--- config.mk ---
export PLATFORM = asap7
export DESIGN_NAME = ir_nec_frame
export DESIGN_NICKNAME = d
export VERILOG_FILES = /design/src/rtl/ir_nec_pkg.sv /design/src/rtl/ir_nec_tick_gen.sv /design/src/rtl/ir_nec_frame.sv
export SDC_FILE = /design/constraint.sdc
export NUM_CORES = 1
export LEC_CHECK = 0
export BUFFER_PORTS_ARGS = -buffer_cell BUFx2_ASAP7_75t_R
export CAP_MARGIN = 20
export CELL_PAD_IN_SITES_DETAIL_PLACEMENT = 0
export CELL_PAD_IN_SITES_GLOBAL_PLACEMENT = 1
export CORE_ASPECT_RATIO = 1.5
export CORE_MARGIN = 2
export CORE_UTILIZATION = 30
export CORNER = BC
export CTS_BUF_LIST = BUFx16f_ASAP7_75t_R
export DETAILED_ROUTE_END_ITERATION = 10
export PLACE_DENSITY_LB_ADDON = 0.1
export SLEW_MARGIN = 20
export SYNTH_ARGS = -nofsm -noshare
export SYNTH_HDL_FRONTEND = slang
export SYNTH_HIERARCHICAL = 1
export SYNTH_MINIMUM_KEEP_SIZE = 0
export SYNTH_SLANG_ARGS = --single-unit
--- constraint.sdc ---
# times in ps, capacitances in fF
create_clock -name CLOCK_50 -period 240 [get_ports CLOCK_50]
set_input_delay 0 -clock CLOCK_50 [delete_from_list [all_inputs] [get_ports CLOCK_50]]
set_output_delay 0 -clock CLOCK_50 [all_outputs]
set_load 10 [all_outputs]
--- src/rtl/ir_nec_pkg.sv ---
// Shared types and constants for the NEC IR frame assembler.
package ir_nec_pkg;

    typedef enum logic [1:0] {
        ST_IDLE  = 2'd0,
        ST_LEAD  = 2'd1,
        ST_DATA  = 2'd2,
        ST_CHECK = 2'd3
    } state_t;

    localparam int TICK_CYC_DEF  = 2500;
    localparam int LEAD_MIN_DEF  = 260;
    localparam int LEAD_MAX_DEF  = 280;
    localparam int REP_MIN_DEF   = 215;
    localparam int REP_MAX_DEF   = 235;
    localparam int TMO_TICKS_DEF = 400;

    localparam int LANE_ADDR   = 0;
    localparam int LANE_ADDR_N = 1;
    localparam int LANE_CMD    = 2;
    localparam int LANE_CMD_N  = 3;

    function automatic logic [7:0] lane_byte(input logic [31:0] word, input int lane);
        return word[lane*8 +: 8];
    endfunction

    function automatic logic cmpl_ok(input logic [7:0] b, input logic [7:0] b_n);
        return (b_n == ~b);
    endfunction

endpackage

--- src/rtl/ir_nec_tick_gen.sv ---
// Prescaler producing a one-cycle tick every TICK_CYC clocks; restartable by a synchronous clear.
module ir_tick_gen #(
    parameter int TICK_CYC = 2500
) (
    input  logic i_clk,
    input  logic i_rst,
    input  logic i_clr,
    output logic o_tick
);

    localparam int CW = (TICK_CYC > 1) ? $clog2(TICK_CYC) : 1;
    localparam logic [CW-1:0] L_LAST = CW'(TICK_CYC - 1);

    logic [CW-1:0] r_cnt;

    // prescaler: wraps at L_LAST, restarted by each edge so ticks are edge-aligned
    always_ff @(posedge i_clk) begin
        if (i_rst) begin
            r_cnt <= '0;
        end else if (i_clr) begin
            r_cnt <= '0;
        end else if (r_cnt == L_LAST) begin
            r_cnt <= '0;
        end else begin
            r_cnt <= r_cnt + CW'(1);
        end
    end

    assign o_tick = (r_cnt == L_LAST);

endmodule

--- src/rtl/ir_nec_frame.sv ---
// NEC IR frame assembler: leader/repeat detection, 32-bit LSB-first shift, complement check.
// Macro IR_EXT_ADDR_EN selects extended NEC (16-bit address, command complement only).
module ir_nec_frame
    import ir_nec_pkg::*;
#(
    parameter int TICK_CYC  = TICK_CYC_DEF,
    parameter int LEAD_MIN  = LEAD_MIN_DEF,
    parameter int LEAD_MAX  = LEAD_MAX_DEF,
    parameter int REP_MIN   = REP_MIN_DEF,
    parameter int REP_MAX   = REP_MAX_DEF,
    parameter int TMO_TICKS = TMO_TICKS_DEF
) (
    input  logic        CLOCK_50,
    input  logic        rst,
    input  logic        ir_neg_I,
    input  logic        bit0_I,
    input  logic        bit1_I,
    output logic [15:0] addr_O,
    output logic [7:0]  cmd_O,
    output logic        frame_vld_O,
    output logic        repeat_O,
    output logic        err_O
);

    localparam logic [8:0] L_LEAD_MIN = 9'(LEAD_MIN);
    localparam logic [8:0] L_LEAD_MAX = 9'(LEAD_MAX);
    localparam logic [8:0] L_REP_MIN  = 9'(REP_MIN);
    localparam logic [8:0] L_REP_MAX  = 9'(REP_MAX);
    localparam logic [8:0] L_TMO      = 9'(TMO_TICKS);

    state_t      r_state;
    state_t      w_state_nxt;
    logic        r_neg_d;
    logic        w_tick;
    logic [8:0]  r_interval;
    logic [5:0]  r_bit_cnt;
    logic [31:0] r_shreg;
    logic        r_last_ok;
    logic [15:0] r_addr;
    logic [7:0]  r_cmd;
    logic        r_vld;
    logic        r_rep;
    logic        r_err;

    logic        w_in_lead;
    logic        w_in_rep;
    logic        w_tmo;
    logic        w_bit_ok;
    logic        w_last_bit;
    logic        w_cmd_ok;
    logic        w_addr_ok;
    logic        w_chk_ok;
    logic [15:0] w_addr_dec;

    logic        w_shift;
    logic        w_bit_clr;
    logic        w_rep;
    logic        w_err;
    logic        w_vld;

    ir_tick_gen #(
        .TICK_CYC (TICK_CYC)
    ) u_tick (
        .i_clk  (CLOCK_50),
        .i_rst  (rst),
        .i_clr  (r_neg_d),
        .o_tick (w_tick)
    );

    assign w_in_lead  = (r_interval >= L_LEAD_MIN) && (r_interval <= L_LEAD_MAX);
    assign w_in_rep   = (r_interval >= L_REP_MIN) && (r_interval <= L_REP_MAX);
    assign w_tmo      = (r_interval == L_TMO);
    assign w_bit_ok   = bit0_I ^ bit1_I;
    assign w_last_bit = (r_bit_cnt == 6'd31);
    assign w_cmd_ok   = cmpl_ok(lane_byte(r_shreg, LANE_CMD), lane_byte(r_shreg, LANE_CMD_N));

`ifdef IR_EXT_ADDR_EN
    assign w_addr_ok  = 1'b1;
    assign w_addr_dec = r_shreg[15:0];
`else
    assign w_addr_ok  = cmpl_ok(lane_byte(r_shreg, LANE_ADDR), lane_byte(r_shreg, LANE_ADDR_N));
    assign w_addr_dec = {8'h00, lane_byte(r_shreg, LANE_ADDR)};
`endif

    assign w_chk_ok = w_cmd_ok & w_addr_ok;

    // state register
    always_ff @(posedge CLOCK_50) begin
        if (rst) begin
            r_state <= ST_IDLE;
        end else begin
            r_state <= w_state_nxt;
        end
    end

    // next-state logic; an edge takes priority over a coincident timeout
    always_comb begin
        w_state_nxt = r_state;
        case (r_state)
            ST_IDLE: begin
                if (r_neg_d) w_state_nxt = ST_LEAD;
                else         w_state_nxt = ST_IDLE;
            end
            ST_LEAD: begin
                if (r_neg_d) w_state_nxt = w_in_lead ? ST_DATA : ST_LEAD;
                else if (w_tmo) w_state_nxt = ST_IDLE;
                else w_state_nxt = ST_LEAD;
            end
            ST_DATA: begin
                if (r_neg_d) begin
                    if (w_bit_ok) w_state_nxt = w_last_bit ? ST_CHECK : ST_DATA;
                    else          w_state_nxt = ST_IDLE;
                end else if (w_tmo) begin
                    w_state_nxt = ST_IDLE;
                end else begin
                    w_state_nxt = ST_DATA;
                end
            end
            ST_CHECK: w_state_nxt = ST_IDLE;
            default:  w_state_nxt = ST_IDLE;
        endcase
    end

    // per-state control strobes
    always_comb begin
        w_shift   = 1'b0;
        w_bit_clr = 1'b0;
        w_rep     = 1'b0;
        w_err     = 1'b0;
        w_vld     = 1'b0;
        case (r_state)
            ST_IDLE: begin
                w_shift = 1'b0;
            end
            ST_LEAD: begin
                if (r_neg_d) begin
                    w_bit_clr = w_in_lead;
                    w_rep     = w_in_rep & r_last_ok;
                end else begin
                    w_rep = 1'b0;
                end
            end
            ST_DATA: begin
                if (r_neg_d) begin
                    w_shift = w_bit_ok;
                    w_err   = ~w_bit_ok;
                end else begin
                    w_err = w_tmo;
                end
            end
            ST_CHECK: begin
                w_vld = w_chk_ok;
                w_err = ~w_chk_ok;
            end
            default: begin
                w_err = 1'b0;
            end
        endcase
    end

    // edge delay, interval measurement and bit shifting
    always_ff @(posedge CLOCK_50) begin
        if (rst) begin
            r_neg_d    <= 1'b0;
            r_interval <= 9'd0;
            r_bit_cnt  <= 6'd0;
            r_shreg    <= 32'd0;
        end else begin
            r_neg_d <= ir_neg_I;
            if (r_neg_d) begin
                r_interval <= 9'd0;
            end else if (w_tick && (r_interval != 9'h1FF)) begin
                r_interval <= r_interval + 9'd1;
            end else begin
                r_interval <= r_interval;
            end
            if (w_bit_clr) begin
                r_bit_cnt <= 6'd0;
            end else if (w_shift) begin
                r_bit_cnt <= r_bit_cnt + 6'd1;
            end else begin
                r_bit_cnt <= r_bit_cnt;
            end
            if (w_shift) begin
                r_shreg <= {bit1_I, r_shreg[31:1]};
            end else begin
                r_shreg <= r_shreg;
            end
        end
    end

    // registered results; last_ok gates repeat reporting
    always_ff @(posedge CLOCK_50) begin
        if (rst) begin
            r_last_ok <= 1'b0;
            r_addr    <= 16'd0;
            r_cmd     <= 8'd0;
            r_vld     <= 1'b0;
            r_rep     <= 1'b0;
            r_err     <= 1'b0;
        end else begin
            if (w_vld) begin
                r_last_ok <= 1'b1;
                r_addr    <= w_addr_dec;
                r_cmd     <= lane_byte(r_shreg, LANE_CMD);
            end else if (w_err) begin
                r_last_ok <= 1'b0;
            end else begin
                r_last_ok <= r_last_ok;
            end
            r_vld <= w_vld;
            r_rep <= w_rep;
            r_err <= w_err;
        end
    end

    assign addr_O      = r_addr;
    assign cmd_O       = r_cmd;
    assign frame_vld_O = r_vld;
    assign repeat_O    = r_rep;
    assign err_O       = r_err;

endmodule
==> flow_summary.ini, run 1 <==
[job]
drv_cap = 0

[logic_synthesis]
synthCells = 428
yosysTopAreaCell = DFFHQNx1
synth.area.top_cells = DFFHQNx1 42%, NAND2x1 6.9%, OA211x2 6.7%
yosysUniqueCellTypes = 36
syn_avg_cell_area_um2 = 0.134
seq_area_frac_synth_pct = 41.7
async_flop_share_pct = 0
synth-seq-cells = 82
synth_top_area_share_pct = 41.7
syn_area_um2 = 57.3
synth_top_flop_cell = DFFHQNx1
ys_warn_count = 33

[die]
pin_count = 32
die_y_um = 20.9
die_area_um2 = 320
core_region_area_um2 = 188
rows = 62
fp.dieW_um = 15.3
initial_utilization_pct = 30.5

[detailed_routing]
first_pass_iters = 4
drt-initial-drc-count = 108
routed_wl_um = 1100
wire_per_inst_um = 1.87
vias = 3576
vias_per_cell = 6.06
m4WireLength_um = 31
drc = 0
detail-route-antenna-nets = 0
m2_length_um = 410
wl_m3_um = 623

[sta]
fin_skew_ps = 3.29
max_freq_mhz = 4380
slew_viol_final = 0
rsz0062_at_grt = no
worst_pin_slew_ps = 98.5
slew_headroom_pct = 69.2
hold_violations = 0
tns_ps = 0
period_share_pct = 95.2
period_minus_slack_ps = 228
setup_viol = 0

[global_route]
grt_pass1_wl_um = 1770
grtUsageTotal_pct = 4.38
grt_overflow = 0
first_global_vias = 3477
grt_max_degree = 34

[layout]
drive_gt1_share_pct = 29.2
n_antenna_cell = 0
final_nets = 466
final_core_util_pct = 35.3
layout_commonest_cell = DFFHQNx1
most-common-layout-cells = 81 x DFFHQNx1, 73 x INVx1, 45 x NAND2x1, 33 x OA211x2, 30 x BUFx2
finalNonFillerCells = 590
area_growth_pct = 15.8

[pwr]
power.density_nw_per_um2 = 18300
leakagePower_nw = 40.5
vdd.ir_drop.worst_uv = 8070

[place]
routabilityCongestion = 0.506
io_buffers = 23
dp_cells = 567
post-dp-hpwl_um = 825

[clocking]
root_buffer = BUFx16f
cts_buffers = 9
cts_sinks = 82
ctsHtreeMaxLevel = 3
cts.path.max_buffers = 2
clk_pin_slew_ps = 9
tritoncts = built
clock_latency_ps = 39

[worst_hold_path]
hold_class = in2reg

[worst_setup_path]
worst_setup_path_end_kind = flip-flop
cp_data_arrival_time_ps = 258
path_class = reg2reg
worstPathRequired_ps = 269
worstPathMaxFanout = 5
worstSetupStartpointType = flip-flop

[status]
outcome = complete, no violations
-- layout make-up --
cell class                      count  area, um^2
Tap cell                          124        3.62
Sequential cell                    82        23.9
Clock inverter                      5       0.292
Tie cell                            8       0.350
Inverter                           70        3.06
Timing Repair Buffer               46        3.70
Fill cell                         929         122
Multi-Input combinational cell    244        27.9
Clock buffer                       11        3.53
-- power breakdown --
part | switching [mW] | internal [mW]
registers | 0.00269 | 0.521
logic | 0.0281 | 0.0115
clock network | 0.228 | 0.422
total | 0.258 | 0.954
-- flip-flops by register name (all words and copies together) (netlist names), 2 cells and up --
register      cells
r_interval        9
u_tick/r_cnt     12
r_bit_cnt         6
addr_O            8
r_state           2
r_shreg          32
cmd_O             8
-- per-stage QoR --
| step | setup WS [ps] | hold slack (ps) | instance area, um^2 | power (mW) |
|---|---|---|---|---|
| after global routing | 5.29 | 4.60 | 66.4 | 1.24 |
| after detailed placement | 7.65 | 14.6 | 62.0 | 0.575 |
| after CTS | 10.8 | 1.18 | 66.4 | 1.22 |
| final | 11.6 | 2.53 | 66.4 | 1.21 |
| after floorplan | 3.50 | 2.15 | 57.8 | 0.574 |
| after global placement | 7.46 | 14.6 | 62.0 | 0.575 |
-- metal layers --
layer  part of all wire (%)  vias to the layer above  global-route usage [%]
M1                        -                     1484                       -
M2                       37                     1985                    8.24
M3                       57                       79                    10.0
M4                      2.8                       28                   0.970
M5                      3.3                        0                    1.86
M6                        0                        0                       0
M7                        0                        -                       0
-- final timing paths --
path | start | end | cells past startpoint | slack [ps]
setup / recovery | u_tick/r_cnt[1]$_SDFF_PP0_ | r_interval[4]$_SDFFE_PP0P_ | 8 | 12
hold / removal | rst | r_interval[5]$_SDFFE_PP0P_ | 4 | 3
setup reg to reg | u_tick/r_cnt[1]$_SDFF_PP0_ | r_interval[4]$_SDFFE_PP0P_ | 8 | 12
hold reg to reg | r_interval[8]$_SDFFE_PP0P_ | r_interval[8]$_SDFFE_PP0P_ | 1 | 39
-- cell usage after synthesis, types with 2 or more instances --
library cell and number:
NAND2x1 45, OR5x1 5, AOI21x1 5, OR3x1 14
DFFHQNx1 82, NOR2x1 9, AND3x2 2, XNOR2x2 2
OR2x2 7, AND4x1 19, OAI21x1 4, XOR2x2 11
AND2x2 9, BUFx6f 2, AND5x1 5, OA211x2 33
AND3x1 20, BUFx3 7, BUFx2 21, XNOR2x1 2
AND5x2 2, AO21x1 7, INVx1 70, AOI211x1 18
OA21x2 4, XOR2x1 8, OR4x1 6
-- critical path, cell delays in order (launching register included) --
cell	delay (ps)
DFFHQNx2	41
OR4x1	25
INVx1	6
AND5x1	25
AND5x1	33
OA31x2	29
AND3x4	24
XNOR2x2	21
AND2x2	14
-- what timing repair did --
action	in CTS	in global routing
setup buffers	0	0
gates resized for setup	0	0
endpoints found under the hold margin	2	0
hold buffers	7	0
-- kinds of logic (layout without fill, tap and decap cells) --
family	after synthesis	after routing	share of synthesized area, %
AND/OR/NAND/NOR	147	147	25.1
XOR/XNOR	23	23	6.69
buffers and inverters	101	132	9.79
flip-flops	82	82	41.7
other	1	8	0.0763
AO/OA/AOI/OAI	74	74	16.7
Note: power is estimated with default switching activity, not from simulation.
==> inputs of run 2 (changes only) <==
--- a/config.mk
+++ b/config.mk
@@ -9,13 +9,12 @@
 export CAP_MARGIN = 20
 export CELL_PAD_IN_SITES_DETAIL_PLACEMENT = 0
 export CELL_PAD_IN_SITES_GLOBAL_PLACEMENT = 1
-export CORE_ASPECT_RATIO = 1.5
 export CORE_MARGIN = 2
 export CORE_UTILIZATION = 30
 export CORNER = BC
 export CTS_BUF_LIST = BUFx16f_ASAP7_75t_R
 export DETAILED_ROUTE_END_ITERATION = 10
-export PLACE_DENSITY_LB_ADDON = 0.1
+export PLACE_DENSITY = 0.7
 export SLEW_MARGIN = 20
 export SYNTH_ARGS = -nofsm -noshare
 export SYNTH_HDL_FRONTEND = slang
==> constraint.sdc (replaced) <==
# times in ps, capacitances in fF
create_clock -name CLOCK_50 -period 190 [get_ports CLOCK_50]
set_input_delay 0 -clock CLOCK_50 [delete_from_list [all_inputs] [get_ports CLOCK_50]]
set_output_delay 0 -clock CLOCK_50 [all_outputs]
set_load 10 [all_outputs]
==> flow_summary.ini, run 2 (synthesis results as in run 1) <==
[pwr]
power_frac_comb_pct = 3.7
swShare_pct = 22.2
p_switching_mw = 0.333
power.density_nw_per_um2 = 21100
clock_power_share_pct = 52.3
p_int_mw = 1.17
seq_power_share_pct = 44.0
vdd.ir_drop.worst_uv = 7890
leakagePower_nw = 49.7

[sta]
hold_violations = 0
slew_viol_final = 0
fin_skew_ps = 4.58
finalWorstSetupSlack_ps = -32.2
period_minus_slack_ps = 222
setup_viol = 9
holdWs_ps = 11.0
slew_headroom_pct = 76.9
rsz0062_at_grt = yes
max_freq_mhz = 4500
worst_pin_slew_ps = 73.9
period_share_pct = 117
tns_ps = -250

[layout]
area_growth_pct = 24.2
nFillCells = 892
n_antenna_cell = 0
finalNonFillerCells = 625
most-common-layout-cells = 80 x DFFHQNx1, 69 x INVx1, 66 x BUFx3, 44 x NAND2x1, 33 x OA211x2
top_register = r_shreg
largest_reg_flops = 32
top_regs = r_shreg (32), u_tick/r_cnt (12), r_interval (9)
layout_commonest_cell = DFFHQNx1
final_nets = 525
drive_gt1_share_pct = 38.5

[detailed_routing]
drc = 0
routed_wl_um = 1010
wire_per_inst_um = 1.62
drt-initial-drc-count = 120
first_pass_iters = 3
detail-route-antenna-nets = 0
vias_per_cell = 6.05
vias = 3783

[worst_setup_path]
path_class = reg2reg
timing.rr.start = u_tick/r_cnt[1]$_SDFF_PP0_
worstPathRequired_ps = 219
r2r_setup_slack_ps = -32
worst_setup_path_end_kind = flip-flop
worstPathMaxFanout = 3
r2r_cells = 8
startpoint = u_tick/r_cnt[1]$_SDFF_PP0_
worstSetupStartpointType = flip-flop
cp_data_arrival_time_ps = 251
r2r-end = r_interval[4]$_SDFFE_PP0P_

[clocking]
tritoncts = built
ctsHtreeMaxLevel = 3
clk_pin_slew_ps = 9
root_buffer = BUFx16f
cts_sinks = 82
clock_latency_ps = 39
cts_buffers = 9
cts.path.max_buffers = 2

[worst_hold_path]
min-delay-start = ir_neg_I
hold_end = r_neg_d$_SDFF_PP0_
hold_class = in2reg
hold_depth = 5

[die]
initial_utilization_pct = 31.0
fp.dieW_um = 17.8
die_y_um = 17.8
core_region_area_um2 = 185
die_area_um2 = 318
pin_count = 32
rows = 50

[global_route]
grt_overflow = 0
grt_max_degree = 34
grtUsageTotal_pct = 4.00
first_global_vias = 3759
grt_pass1_wl_um = 1700

[job]
drv_cap = 0

[place]
dp_cells = 596
io_buffers = 23
pre_cts_ws_ps = -34.5
post-dp-hpwl_um = 762
routabilityCongestion = 0.535

[status]
violations = setup timing
outcome = finished with violations
## run 2: worst max-delay path, cell delays in order (launching register included)
cell and delay, ps:
DFFHQNx2 41, OR4x1 25, INVx1 7, AND5x1 26, AND5x1 32, OA31x2 26
AND3x4 21, XNOR2x2 20, AND2x2 14
## run 2: metrics by stage
step	instance area [um^2]	power (mW)	utilization, %
3_5_place_dp	66.3	0.730	35.8
5_1_grt	71.2	1.53	38.5
2_1_floorplan	57.8	0.724	-
6_report	71.2	1.50	38.5
4_1_cts	70.7	1.51	38.2
3_3_place_gp	66.3	0.730	35.8
## run 2: cell type report
class                           instances  area, um^2  share of cell area, %
Clock inverter                          6       0.467                  0.655
Inverter                               70        3.08                   4.32
Tap cell                              100        2.92                   4.10
Multi-Input combinational cell        244        28.1                   39.4
Timing Repair Buffer                  105        9.20                   12.9
Clock buffer                           10        3.21                   4.50
Tie cell                                8       0.350                  0.491
Sequential cell                        82        23.9                   33.6
## run 2: repair_timing
| item | CTS | global route |
|---|---|---|
| setup buffers | 1 | 4 |
| hold buffers | 8 | 0 |
| pin swaps | 6 | 3 |
| hold endpoints to repair | 2 | 0 |
| gates resized for setup | 1 | 1 |
| setup endpoints to repair | 9 | 27 |
## run 2: layer usage
metal	global-route usage (%)	share of wire (%)	routed length (um)
M2	8.50	42	422
M3	8.19	50	511
M4	1.60	5.6	57
M5	1.13	2.0	20
M6	0	0	0
M7	0	0	0
## run 2: worst max-delay path by stage
stage                                       endpoint  slack [ps]  depth (start not counted)
after floorplan           r_interval[4]$_SDFFE_PP0P_         -46                          9
after CTS                 r_interval[4]$_SDFFE_PP0P_         -32                          8
after detailed placement  r_interval[4]$_SDFFE_PP0P_         -35                          8
after global placement    r_interval[4]$_SDFFE_PP0P_         -34                          8
final                     r_interval[4]$_SDFFE_PP0P_         -32                          8
after global routing      r_interval[7]$_SDFFE_PP0P_         -38                          9
## run 2: power groups by stage
stage	combinational, mW	sequential [mW]	clock [mW]
6_report	0.0557	0.661	0.786
2_1_floorplan	0.0465	0.678	0
4_1_cts	0.0557	0.661	0.796
3_3_place_gp	0.0527	0.678	0
3_5_place_dp	0.0528	0.678	0
5_1_grt	0.0584	0.660	0.813
